$ cat config.mk
export PLATFORM = asap7
export DESIGN_NAME = lzw_encoder_ctrl
export DESIGN_NICKNAME = d
export VERILOG_FILES = /design/src/rtl/lzw_pkg.sv /design/src/rtl/lzw_out_reg.sv /design/src/rtl/lzw_encoder_ctrl.sv
export SDC_FILE = /design/constraint.sdc
export NUM_CORES = 1
export LEC_CHECK = 0
export BUFFER_PORTS_ARGS = -buffer_cell BUFx2_ASAP7_75t_R
export CAP_MARGIN = 20
export CORE_MARGIN = 1.5
export CORE_UTILIZATION = 50
export CORNER = BC
export CTS_BUF_LIST = BUFx8_ASAP7_75t_R
export DETAILED_ROUTE_END_ITERATION = 10
export PLACE_DENSITY = 0.76
export RECOVER_POWER = 50
export SYNTH_ARGS = -nofsm -noshare
export SYNTH_HDL_FRONTEND = slang
export SYNTH_SLANG_ARGS = --single-unit
$ cat constraint.sdc
# times in ps, capacitances in fF
create_clock -name clk -period 160 [get_ports clk]
set_input_delay 32 -clock clk [delete_from_list [all_inputs] [get_ports clk]]
set_output_delay 32 -clock clk [all_outputs]
set_load 3 [all_outputs]
$ cat src/rtl/lzw_pkg.sv
// Shared LZW types and constants for the encoder, the CAM dictionary and the bit packer.
package lzw_pkg;

    localparam int unsigned CHAR_WIDTH = 8;
    localparam int unsigned NUM_LIT    = 2 ** CHAR_WIDTH;
    localparam int unsigned NUM_CELL   = 16;
    localparam int unsigned CODE_WIDTH = 9;
    localparam int unsigned KEY_WIDTH  = CODE_WIDTH + CHAR_WIDTH;
    localparam int unsigned IDX_WIDTH  = $clog2(NUM_CELL);

    typedef logic [CHAR_WIDTH-1:0] char_t;
    typedef logic [CODE_WIDTH-1:0] code_t;
    typedef logic [KEY_WIDTH-1:0]  key_t;
    typedef logic [IDX_WIDTH-1:0]  idx_t;

    typedef logic [2:0] state_t;
    localparam state_t S_IDLE      = 3'd0;
    localparam state_t S_PREFIX    = 3'd1;
    localparam state_t S_LOOKUP    = 3'd2;
    localparam state_t S_EMIT      = 3'd3;
    localparam state_t S_EMIT_TAIL = 3'd4;

    // Dictionary entries are numbered after the literal codes.
    function automatic code_t dict_code(input idx_t idx);
        return code_t'(NUM_LIT) + code_t'(idx);
    endfunction

endpackage

$ cat src/rtl/lzw_out_reg.sv
// One-entry valid/ready holding register for the emitted code stream.
module lzw_out_reg
    import lzw_pkg::*;
(
    input  logic  clk,
    input  logic  rst,
    input  logic  i_load,
    input  code_t i_code,
    input  logic  i_last,
    input  logic  i_ready,
    output logic  o_valid,
    output code_t o_code,
    output logic  o_last,
    output logic  o_free_c
);

    assign o_free_c = ~o_valid | i_ready;

    // Payload only changes on a load, so it holds while stalled.
    always_ff @(posedge clk or negedge rst) begin
        if (!rst) begin
            o_valid <= 1'b0;
            o_code  <= '0;
            o_last  <= 1'b0;
        end else if (i_load) begin
            o_valid <= 1'b1;
            o_code  <= i_code;
            o_last  <= i_last;
        end else if (i_ready) begin
            o_valid <= 1'b0;
        end
    end

endmodule

$ cat src/rtl/lzw_encoder_ctrl.sv
// LZW encoder control: builds {prefix,char} CAM keys and emits prefix codes on misses.
module lzw_encoder_ctrl
    import lzw_pkg::*;
(
    input  logic  clk,
    input  logic  rst,
    input  logic  in_valid,
    output logic  in_ready,
    input  char_t in_data,
    input  logic  in_last,
    output logic  cam_en,
    output key_t  cam_key,
    input  logic  cam_hit,
    input  idx_t  cam_idx,
    input  logic  cam_full,
    output logic  code_valid,
    input  logic  code_ready,
    output code_t code_data,
    output logic  code_last
);

    state_t r_state, w_state_nxt;
    state_t r_ret, w_ret_nxt;
    code_t  r_prefix, w_prefix_nxt;
    code_t  r_pend, w_pend_nxt;
    char_t  r_char, w_char_nxt;
    logic   r_last, w_last_nxt;
    logic   r_pend_last, w_pend_last_nxt;
    logic   w_in_fire;
    logic   w_slot_free;
    logic   w_load;
    code_t  w_hit_code;
    logic   w_unused_cam_full;

    // A full dictionary only suppresses inserts inside the CAM; the code stream is unaffected.
    assign w_unused_cam_full = cam_full;

    assign in_ready   = rst & ((r_state == S_IDLE) | (r_state == S_PREFIX));
    assign w_in_fire  = in_valid & in_ready;
    assign cam_en     = w_in_fire & (r_state == S_PREFIX);
    assign cam_key    = {r_prefix, in_data};
    assign w_hit_code = dict_code(cam_idx);

    always_comb begin
        w_state_nxt     = r_state;
        w_ret_nxt       = r_ret;
        w_prefix_nxt    = r_prefix;
        w_pend_nxt      = r_pend;
        w_char_nxt      = r_char;
        w_last_nxt      = r_last;
        w_pend_last_nxt = r_pend_last;
        w_load          = 1'b0;
        case (r_state)
            S_IDLE: begin
                if (w_in_fire) begin
                    w_prefix_nxt = code_t'(in_data);
                    if (in_last) begin
                        w_pend_nxt      = code_t'(in_data);
                        w_pend_last_nxt = 1'b1;
                        w_state_nxt     = S_EMIT;
                    end else begin
                        w_state_nxt = S_PREFIX;
                    end
                end
            end
            S_PREFIX: begin
                if (w_in_fire) begin
                    w_char_nxt  = in_data;
                    w_last_nxt  = in_last;
                    w_state_nxt = S_LOOKUP;
                end
            end
            S_LOOKUP: begin
                if (cam_hit) begin
                    w_prefix_nxt = w_hit_code;
                    if (r_last) begin
                        w_pend_nxt      = w_hit_code;
                        w_pend_last_nxt = 1'b1;
                        w_state_nxt     = S_EMIT;
                    end else begin
                        w_state_nxt = S_PREFIX;
                    end
                end else begin
                    w_pend_nxt      = r_prefix;
                    w_pend_last_nxt = 1'b0;
                    w_prefix_nxt    = code_t'(r_char);
                    w_ret_nxt       = r_last ? S_EMIT_TAIL : S_PREFIX;
                    w_state_nxt     = S_EMIT;
                end
            end
            S_EMIT: begin
                if (w_slot_free) begin
                    w_load      = 1'b1;
                    w_state_nxt = r_pend_last ? S_IDLE : r_ret;
                end
            end
            S_EMIT_TAIL: begin
                w_pend_nxt      = r_prefix;
                w_pend_last_nxt = 1'b1;
                w_state_nxt     = S_EMIT;
            end
            default: w_state_nxt = S_IDLE;
        endcase
    end

    always_ff @(posedge clk or negedge rst) begin
        if (!rst) begin
            r_state     <= S_IDLE;
            r_ret       <= S_IDLE;
            r_prefix    <= '0;
            r_pend      <= '0;
            r_char      <= '0;
            r_last      <= 1'b0;
            r_pend_last <= 1'b0;
        end else begin
            r_state     <= w_state_nxt;
            r_ret       <= w_ret_nxt;
            r_prefix    <= w_prefix_nxt;
            r_pend      <= w_pend_nxt;
            r_char      <= w_char_nxt;
            r_last      <= w_last_nxt;
            r_pend_last <= w_pend_last_nxt;
        end
    end

    lzw_out_reg u_out_reg (
        .clk      (clk),
        .rst      (rst),
        .i_load   (w_load),
        .i_code   (r_pend),
        .i_last   (r_pend_last),
        .i_ready  (code_ready),
        .o_valid  (code_valid),
        .o_code   (code_data),
        .o_last   (code_last),
        .o_free_c (w_slot_free)
    );

endmodule

**Word-level counts from Yosys, hierarchy flattened**

Index checks and enable logic that the tools add are counted.

- $add $sub $neg: 1
- Equality and inequality tests: 9
- Muxes and demuxes: 26
- Bitwise operators: 7
- Reductions and logical operators: 9

Operator list:

| operator | number |
|---|---|
| 9-bit two-way mux | 6 |
| 9-bit one-hot mux with 3 select lines | 1 |
| 3-bit two-way mux | 6 |
| 9-bit one-hot mux with 2 select lines | 1 |
| 3-bit one-hot mux with 5 select lines | 1 |
| 9-bit by 4-bit adder with 9-bit output, first input constant | 1 |
| 1-bit two-way mux | 8 |
| 3-bit by 2-bit == test with 1-bit output, second input constant | 2 |
| 2-bit inequality test, second input constant | 3 |
| 2-bit AND reduction | 3 |
| 2-bit two-way mux | 2 |
| 4-bit AND reduction | 1 |
| 2-bit nonzero test | 2 |
| 1-bit bitwise AND | 3 |
| 3-bit by 1-bit == test with 1-bit output, second input constant | 1 |
| 3-bit == test, second input constant | 1 |
| 3-bit logical NOT | 1 |
| 3-bit inequality test, second input constant | 1 |
| 1-bit one-hot mux with 3 select lines | 1 |
| 3-bit AND reduction | 1 |
| 3-bit nonzero test | 1 |
| 2-bit by 1-bit inequality test with 1-bit output, second input constant | 1 |
| 1-bit inverter | 2 |
| 1-bit OR | 2 |

- Register bits: 45
- Input bits: 19
- Output and inout bits: 30
- Logic and storage cells: 62

**Depth between registers and ports, before layout**

Gate-level depths: netlist of the first run.

- Depth in word-level cells: 6
- Gate-level depth with buffers: 6
- Gate-level depth less buffers: 5

**Modules after synthesis**

Synthesis of the first run repeated with hierarchy kept, for this count alone.

- Cell total of the unflattened synthesis: 298
- Area total of the unflattened synthesis: 40.489 µm²

By module, submodules not included:

| module | times used | cells an instance | area an instance (µm²) | seq. area each (µm²) |
|---|---|---|---|---|
| lzw_encoder_ctrl | 1 | 250 | 33.447 | 12.510 |
| lzw_out_reg | 1 | 48 | 7.042 | 4.170 |

**Worst setup path before layout of the first run**

OpenSTA, ideal clock, no wires.

- Path type: register to register
- From: register r_state[0]
- To: register r_prefix[4]
- Setup time: 15.1 ps
- Arrival: 153.2 ps
- Required time: 144.9 ps
- Setup slack: -8.4 ps
- Cell stages (with the launch flop): 7
- Buffers on the path: 1
- Clock period less this slack: 168.4 ps
- Cells stage by stage: DFFASRHQNx1 -> BUFx6f -> INVx5 -> OR3x2 -> OR3x1 -> OA211x2 -> AOI21x1

- Longest elaborated chain between the ends: 6
- Elaborated cells between the ends (all ways): 10
- Those cells by class: eq/ne: 3; mux: 1; bitwise: 3; reduce/logical: 3

RTL lines:

| element | line | text |
|---|---|---|
| start, declared | lzw_encoder_ctrl.sv:22 | `state_t r_state, w_state_nxt;` |
| start signal, assigned | lzw_encoder_ctrl.sv:116 | `r_state <= w_state_nxt;` |
| 3-bit by 1-bit == test with 1-bit output / 3-bit logical NOT (equally long branches) | lzw_encoder_ctrl.sv:38, lzw_encoder_ctrl.sv:53 |  |
| 1-bit OR | lzw_encoder_ctrl.sv:38 | `assign in_ready = rst & ((r_state == S_IDLE) \| (r_state == S_PREFIX));` |
| 1-bit bitwise AND | lzw_encoder_ctrl.sv:38 |  |
| 1-bit bitwise AND | lzw_encoder_ctrl.sv:39 | `assign w_in_fire = in_valid & in_ready;` |
| 2-bit inequality test (no source line) | n/a |  |
| 2-bit AND reduction (no source line) | n/a |  |
| end signal, assigned | lzw_encoder_ctrl.sv:118 | `r_prefix <= w_prefix_nxt;` |
| end, declared | lzw_encoder_ctrl.sv:24 | `code_t r_prefix, w_prefix_nxt;` |

Parallel ways exist; a longest one is shown, timed or not.
A chain may end at the register's enable or synchronous reset.

**Worst setup path in the final report of the first run**

- From: register r_state[0]
- To: register u_out_reg.o_code[0]

- Longest elaborated chain between the ends: 2

RTL lines:

| element | line | text |
|---|---|---|
| 3-bit by 2-bit == test with 1-bit output | lzw_encoder_ctrl.sv:53 | `case (r_state)` |
| 1-bit two-way mux | lzw_encoder_ctrl.sv:53 |  |
| end signal, assigned | lzw_out_reg.sv:27 | `o_code <= i_code;` |
| end, declared | lzw_out_reg.sv:12 | `output code_t o_code,` |

Every way passes these cells.

==> results of run 1 <==
flip-flops by register name, indices dropped and copies added, names as in the netlist:
signal	cells
r_last	1
r_ret	2
u_out_reg.o_valid	1
u_out_reg.o_last	1
r_prefix	9
u_out_reg.o_code	9
r_char	8
r_pend	9
r_state	3
r_pend_last	1
kinds of logic after synthesis:
| kind of cell | Yosys count |
|---|---|
| flops | 44 |
| buf+inv | 56 |
| simple gates | 75 |
| other cells | 1 |
| compound gates | 85 |
timing repair:
item / CTS / global route
setup endpoints to repair: 41 / 46
pin swaps: 23 / 12
setup buffers: 10 / 4
resized for setup: 24 / 24
cloned: 5 / 1
cell type report:
cell class | count | area [um2] | share of cell area [%]
repair buffers | 93 | 8.95 | 17.9
multi-input cells | 164 | 17.9 | 35.7
flip-flops and latches | 44 | 16.7 | 33.3
clock buffers | 6 | 1.05 | 2.09
tie cells | 44 | 1.92 | 3.84
inverters | 33 | 1.62 | 3.23
well taps | 62 | 1.81 | 3.61
clock inverters | 2 | 0.175 | 0.349
worst max path at each step:
stage                     from                   to  slack, ps  cells after the start
finish              r_state[0]  u_out_reg.o_code[0]        -25                      7
global route        r_state[2]               cam_en        -28                      4
CTS                 r_state[2]               cam_en        -24                      4
detailed placement  r_state[0]            r_pend[5]        -18                      7
global placement    r_state[0]            r_pend[5]        -17                      7
floorplan           r_state[2]  u_out_reg.o_code[0]         -5                      6
cells in the mapped netlist, drive strengths merged:
cell       instances  area share (%)
AND2               5             1.4
AND3               7             1.7
AND4               8             2.2
AND5               1            0.32
AO21              28             6.9
AO22               1            0.36
AO32               1            0.32
AOI21             14             4.5
AOI22              1            0.40
BUF               23             5.8
DFFASRHQN         44              46
INV               33             4.2
NAND2             20             5.0
NOR2              15             3.8
OA21              15             4.2
OA211             15             4.8
OA22               1            0.40
OAI21              5             1.6
OAI22              4             1.6
OR2                4            0.96
OR3               11             2.7
OR4                4             1.1
TIEHI              1            0.12
metrics by stage:
stage          cell area (um2)  worst slack [ps]  util (%)  TNS, ps  instances
2_1_floorplan             38.6             -5.22         -    -87.6        304
3_3_place_gp              44.7             -16.6      62.9     -434        420
3_5_place_dp              44.7             -17.9      62.9     -465        420
4_1_cts                   48.5             -24.4      68.3     -605        443
5_1_grt                   50.1             -28.1      70.6     -958        448
6_report                  50.1             -24.9      70.6     -786        448
worst reg2reg max path, stage by stage (launching register included):
cell         delay, ps
DFFASRHQNx1         52
BUFx3               21
BUFx6f              13
OR3x2               22
NOR2x2              15
BUFx6f              20
NAND2x1             11
OA21x2              16
power by group:
group / switching, uW / internal [uW]
Sequential: 171 / 708
Clock: 150 / 178
Combinational: 752 / 810
metal layers:
| metal | vias up | routed length [um] | global-route usage (%) |
|---|---|---|---|
| M1 | 1088 | - | - |
| M2 | 1607 | 294 | 16.7 |
| M5 | 0 | 24 | 1.90 |
| M3 | 204 | 414 | 14.8 |
| M7 | - | 0 | 0 |
| M4 | 25 | 87 | 2.53 |
| M6 | 0 | 0 | 0 |
==> run metrics, run 1 <==
outcome finished with violations; failing checks setup timing; hold-fix buffer count after cts 0; vias in the first global route approximately 2.6k; Slew @ Worst Pin ~94 ps; CTS max path bufs 2; Mean Syn Cell Area 0.140 um2; Hold Crit Depth 2; Die W between 10 and 15 um; Final Max Tran Viols 0; Crit. End Element flip-flop; post-DP HPWL ~570 um; reg-to-reg startpoint r_state[0]; largest family of logic cells by synthesized area compound AO/OA/AOI/OAI gates; Post-Syn Area 36.5 um2; length of the first detailed-routing pass in iterations 3; Wirelength per Cell approximately 1.8 um; delay-heaviest family, CP buffers and inverters; period utilisation layout 116%; Port-buffer cells 47; Worst Setup Path Type flip-flop to flip-flop; Final Hold Vio Count 0; post-synthesis simple-gate area fraction between 10% and 20%; commonest non-fill, non-tap cell in the layout BUFx2; hold slack roughly 2.7 ps; commonest non-fill, non-tap cells in the layout BUFx2 (48), DFFASRHQNx1 (44), TIEHIx1 (44); CP max stage delay approximately 52 ps; Clock Latency Late Sink about 37 ps; Num CTS Buffers 5; GRT overflow 0; Leakage around 0.028 uW; Core Box Area slightly above 70 um2; Reg-to-Reg End u_out_reg.o_code[0]; R2R depth 7; Power Density around 55000 mW/mm2; Final Total Pwr roughly 2800 uW; FP Rows 31; # diodes 0; relative slew slack between 70% and 80%; Startpoint Class flip-flop; root buf cell BUFx8; HP Start code_ready; CTS tree built; XOR/XNOR Fraction of Synth Area 0%; clk slew on worst S/H paths roughly 13 ps; Seq/Total Area, Yosys a little under half; largest net degree at the start of global routing 29; clk sinks 44; share of cells above drive strength 1 45.1%; WHS Endpoint u_out_reg.o_valid; Worst Path Max Fanout 6; Die Y about 12 um; final worst slack -24.9 ps; Critical path buffers and inverters 3; gr usage total under 10%; Gate Count Post-Synth roughly 260; complex-gate fraction of the synthesized area roughly a quarter; critical path, cell by cell BUFx3 -> BUFx6f -> OR3x2 -> NOR2x2 -> BUFx6f -> NAND2x1 -> OA21x2; Ports roughly 50; die area between 100 and 150 um2; critical path arrival between 200 and 250 ps; nets@finish roughly 400; Remaining DRCs 0; synthesis-to-finish area growth 37.4%; post-route ant nets 0; Worst EP required approximately 180 ps; GPL Wtd Cong approximately 0.53; Peak supply drop around 13 mV; MaxCap Viol Count 0; RSZ-0062 raised after global routing yes; Yosys reg bits 44; Vias just under 3k; Critical Path Most Common Cell BUFx6f; Distinct cells, synth 32; CTS HTree Levels 2; WL final about 820 um; r2r setup slk -25 ps; Starting Density 51.4%; FMAX 5410 MHz; first-pass GRT wire length roughly 1.3 mm; yosys warns 1; clock skew 2.25 ps; hold crit path type input port to flip-flop; Fill cells around 360; initial detailed-routing violation count between 40 and 50; fin crit period approximately 180 ps; final setup fails 45; vias per cell 6.53; Slowest-stage cell, CP DFFASRHQNx1; adder-cell share of the synthesized area 0%
Note: power is estimated with default switching activity, not from simulation.
==> run 2, diff against run 1 <==
CELL_PAD_IN_SITES_DETAIL_PLACEMENT = 0   (was default)
CELL_PAD_IN_SITES_GLOBAL_PLACEMENT = 1   (was default)
CORE_UTILIZATION = 42   (was 50)
PLACE_DENSITY = default   (was 0.76)
PLACE_DENSITY_LB_ADDON = 0.1   (was default)
==> run metrics, run 2 (synthesized netlist as in run 1, its figures left out) <==
outcome finished with violations; failing checks setup timing; MaxCap Viol Count 0; commonest non-fill, non-tap cell in the layout BUFx2; share of cells above drive strength 1 between 40% and 50%; GPL Wtd Cong 0.514; DR WL M4 66 um; Critical path buffers and inverters 2; Worst Path Max Fanout 5; Starting Density a little over two fifths; first-pass GRT wire length 1.22 mm; M3 WL post-DR ~380 um; nets@finish 400; clk slew on worst S/H paths 14 ps; hold slack between 1.5 and 2 ps; die area roughly 150 um2; relative slew slack between 60% and 70%; synthesis-to-finish area growth 34.0%; Die W approximately 12 um; FMAX between 5000 and 6000 MHz; initial detailed-routing violation count 73; Num CTS Buffers 5; hold crit path type input port to flip-flop; Slowest-stage cell, CP DFFASRHQNx1; GRT overflow 0; length of the first detailed-routing pass in iterations 3; Final Total Pwr approximately 2600 uW; WL final around 780 um; root buf cell BUFx8; RSZ-0062 raised after global routing yes; WL M2 311 um; Leakage 0.0269 uW; commonest non-fill, non-tap cells in the layout BUFx2 (45), DFFASRHQNx1 (44), TIEHIx1 (44); clock skew about 2.2 ps; final worst slack -25.3 ps; gr usage total 6.23%; vias in the first global route between 2k and 2.5k; Power Density ~54000 mW/mm2; period utilisation layout 116%; Die Y around 12 um; Peak supply drop between 10 and 15 mV; Ports roughly 50; r2r setup slk -22 ps; DP Worst Slack -10.4 ps; Total Neg Setup Slack -392 ps; CTS max path bufs 2; delay-heaviest family, CP flip-flops; final setup fails 39; CTS HTree Levels 2; fin crit period 185 ps; Wirelength per Cell around 1.7 um; FP Rows 34; CP max stage delay around 47 ps; Worst EP required roughly 130 ps; post-route ant nets 0; Core Box Area 85.3 um2; critical path, cell by cell BUFx6f -> AND5x2 -> BUFx6f; Worst Setup Path Type flip-flop to primary output; Slew @ Worst Pin 105 ps; vias per cell 6.06; post-DP HPWL ~580 um; Startpoint Class flip-flop; CTS tree built; Remaining DRCs 0; # diodes 0; critical path arrival ~150 ps; Regs by FF count r_pend x9, r_prefix x9, u_out_reg.o_code x9; Crit. End Element primary output; Vias 2729; Final Max Tran Viols 0; Final Hold Vio Count 0; clk sinks 44; Port-buffer cells 47; largest net degree at the start of global routing 34; Clock Latency Late Sink 37 ps; Critical Path Most Common Cell BUFx6f
run 2: cell types whose count changed in the layout (fill, tap and decap cells not counted), sizes merged:
| cell | before | now |
|---|---|---|
| OR3 | 11 | 12 |
| BUF | 99 | 93 |
| INV | 35 | 36 |
| AND3 | 8 | 7 |
| NOR2 | 17 | 18 |
run 2: area by class of cell:
type	count	area, um2
Clock buffer	5	0.875
Clock inverter	3	0.262
Tap cell	68	1.98
Fill cell	536	36.4
Sequential cell	44	16.7
Timing Repair Buffer	88	8.27
Inverter	33	1.59
Tie cell	44	1.92
Multi-Input combinational cell	165	17.3
run 2: worst reg2reg max path, stage by stage, from the launching register on:
cell         delay (ps)
DFFASRHQNx1          47
BUFx6f               20
BUFx4f               19
NAND2x2              12
OA21x2               21
BUFx3                14
NAND2x1               9
BUFx6f               17
AOI21x1              10
run 2: path summary, 6_finish.rpt:
kind,end,from,depth (start not counted)
min in group asynchronous,r_ret[2],rst,2
max in group asynchronous,r_char[2],rst,3
worst max register to register,r_pend[0],r_state[2],8
worst min register to register,r_pend[5],r_pend[5],1
worst max-delay path,cam_en,r_state[2],3
worst min-delay path,u_out_reg.o_valid,code_ready,2
run 2: through the flow:
| stage | util (%) | instances | instance area, um2 |
|---|---|---|---|
| after global placement | 53.3 | 431 | 45.4 |
| after floorplan | - | 304 | 38.6 |
| after global routing | 57.3 | 450 | 48.9 |
| after detailed placement | 53.3 | 431 | 45.4 |
| after CTS | 55.7 | 442 | 47.5 |
| final | 57.3 | 450 | 48.9 |
run 2: timing repair:
action,CTS,global route
setup buffers,2,6
gates cloned,1,4
endpoints found under the setup margin,29,43
hold buffers,0,0
gates resized for setup,10,17
pin swaps,9,13
run 2: power by group:
group | leakage (uW) | total, uW | switching (uW) | internal [uW]
clock | 0.000957 | 310 | 156 | 154
combinational | 0.0207 | 1480 | 722 | 759
sequential | 0.00523 | 850 | 143 | 707
run 2: per-layer routing:
layer	up-vias	global-route usage, %	share of wire [%]
M1	1081	-	-
M2	1504	14.4	40
M3	121	12.1	48
M4	23	2.76	8.5
M5	0	1.30	2.7
M6	0	0	0
M7	-	0	0
==> run 3, diff against run 2 <==
ABC_AREA = 1   (was default)
==> run metrics, run 3 <==
nets@finish between 400 and 500; HP Start code_ready; Total Neg Setup Slack -514 ps; FP Rows 35; Regs by FF count r_pend x9, r_prefix x9, u_out_reg.o_code x9; Ports 49; Yosys top cell by area DFFASRHQNx1; Final Non-Filler Cells just under 500; Post-Route Utilization 58.5%; Crit. End Element primary output; Hold Crit Depth 2; gr usage total about 6.3%; commonest non-fill, non-tap cells in the layout BUFx2 (45), DFFASRHQNx1 (44), TIEHIx1 (44); share of cells above drive strength 1 a little over a third; clk sinks between 40 and 50; Yosys reg bits 44; initial detailed-routing violation count 42; R2R depth 8; MaxCap Viol Count 0; commonest non-fill, non-tap cell in the layout BUFx2; Clock Latency Late Sink approximately 37 ps; first-pass GRT wire length 1.32 mm; Startpoint Class flip-flop; DR WL M4 44 um; reg-to-reg startpoint r_state[2]; CTS HTree Levels 2; post-DP HPWL 616 um; RSZ-0062 raised after global routing yes; fin crit period between 150 and 200 ps; Core Box Area 90.3 um2; synthesis-to-finish area growth 36.3%; Wirelength per Cell ~1.7 um; largest cells by area after synthesis DFFASRHQNx1 (43%), AOI21x1 (8.7%), AO21x1 (7.9%), NOR2x1 (6.1%), INVx1 (4.5%); # diodes 0; placed cell area slightly below 50 um2; post-route ant nets 0; die area between 150 and 200 um2; FMAX about 5300 MHz; Peak supply drop 12.5 mV; hold crit path type input port to flip-flop; Gate Count Post-Synth 281; Leakage 0.0289 uW; GPL Wtd Cong around 0.52; final worst slack -26.9 ps; Worst Setup Path Type flip-flop to primary output; failing checks setup timing; CTS max path bufs 2; Power Density 55600 mW/mm2; largest net degree at the start of global routing just over 40; vias in the first global route about 2.7k; Vias 2786; DP Worst Slack -10.2 ps; WHS Endpoint u_out_reg.o_valid; Seq/Total Area, Yosys between 40% and 50%; Port-buffer cells 47; Die W about 13 um; Worst Path Max Fanout 4; final setup fails 40; design area between 50 and 60 um2; Starting Density between 40% and 50%; clk slew on worst S/H paths about 14 ps; Mean Syn Cell Area 0.138 um2; Die Y ~13 um; Synth top area share between 40% and 50%; GRT overflow 0; Final Hold Vio Count 0; count leader, synth DFFASRHQNx1; Worst EP required between 100 and 150 ps; root buf cell BUFx8; Main synth FF type DFFASRHQNx1; M3 WL post-DR between 400 and 500 um; outcome finished with violations; period utilisation layout 117%; CTS tree built; critical path arrival about 150 ps; Reg-to-Reg End r_prefix[0]; Distinct cells, synth 29; yosys warns 1; ys async rst share 100%; r2r setup slk -22 ps; WL M2 328 um; clock skew about 1.8 ps; Slew @ Worst Pin 95.5 ps; length of the first detailed-routing pass in iterations 2; vias per cell approximately 5.8; Cells after DPL 460; Post-Syn Area around 39 um2; Final Max Tran Viols 0; relative slew slack around 70%; WL final slightly above 800 um; Commonest cells post-synth DFFASRHQNx1 (44), INVx1 (40), AO21x1 (35), AOI21x1 (29), NOR2x1 (27); Remaining DRCs 0; Num CTS Buffers 5
==> run 3: cell types whose count changed in the layout (fill, tap and decap cells not counted), moves of 8 or more <==
cell,change
AO21x1,+9
AOI21x1,+15
BUFx6f,+13
INVx1,+10
NAND3x1,+9
OA211x2,-15
OA21x2,-9
OAI21x1,+9
OR3x1,-8
==> run 3: repair_timing <==
| action | 4_1_cts | 5_1_grt |
|---|---|---|
| setup endpoints to repair | 43 | 41 |
| hold buffers | 0 | 0 |
| hold endpoints to repair | 0 | 0 |
| pin swaps | 13 | 21 |
| setup buffers | 9 | 4 |
| gates cloned | 2 | 0 |
| gates resized for setup | 31 | 26 |
==> run 3: power breakdown <==
group | internal (uW) | leakage, uW | total, uW | switching, uW
Sequential | 695 | 0.00507 | 819 | 124
Combinational | 807 | 0.0229 | 1810 | 999
Clock | 154 | 0.000957 | 313 | 159
Total | 1660 | 0.0289 | 2940 | 1280
==> run 3: cell families (layout without fill, tap and decap cells) <==
logic type	after synthesis	in the layout	share of synthesized area (%)
other	1	44	0.113
AO/OA/AOI/OAI	91	91	25.1
buffers and inverters	67	154	10.7
flip-flops	44	44	43.0
AND/OR/NAND/NOR	78	78	21.1
==> run 3: stage by stage <==
| stage | power [uW] | hold slack, ps |
|---|---|---|
| 2_1_floorplan | 2040 | 15.1 |
| 3_3_place_gp | 2430 | 39.4 |
| 3_5_place_dp | 2440 | 39.7 |
| 4_1_cts | 2900 | 0.747 |
| 5_1_grt | 3050 | 0.294 |
| 6_report | 2940 | 1.02 |
==> run 3: worst max path at each step <==
stage | start | to | slack, ps
2_1_floorplan | r_state[1] | r_pend[0] | -20
3_3_place_gp | r_state[1] | r_pend[0] | -8
3_5_place_dp | r_state[1] | r_pend[2] | -10
4_1_cts | r_state[2] | cam_en | -29
5_1_grt | r_state[1] | cam_en | -31
6_report | r_state[2] | cam_en | -27
==> run 3: worst max-delay path, cell delays in order (launching register included) <==
cell and delay [ps]:
DFFASRHQNx1 43, BUFx6f 16, AND4x2 29, NAND2x2 9, INVx3 7, BUFx6f 13
==> run 3: layer usage <==
metal	GRT usage, %	up-vias	share of wire [%]
M1	-	1111	-
M2	13.9	1554	41
M3	13.1	93	50
M4	1.94	28	5.4
M5	1.77	0	3.8
M6	0	0	0
M7	0	-	0
==> run 3: cell type report <==
class	instances	area (um2)
clock buffers	5	0.875
multi-input cells	169	18.7
fillers	492	37.5
inverters	46	2.36
tie cells	44	1.92
repair buffers	100	10.0
well taps	70	2.04
flip-flops and latches	44	16.7
clock inverters	3	0.262
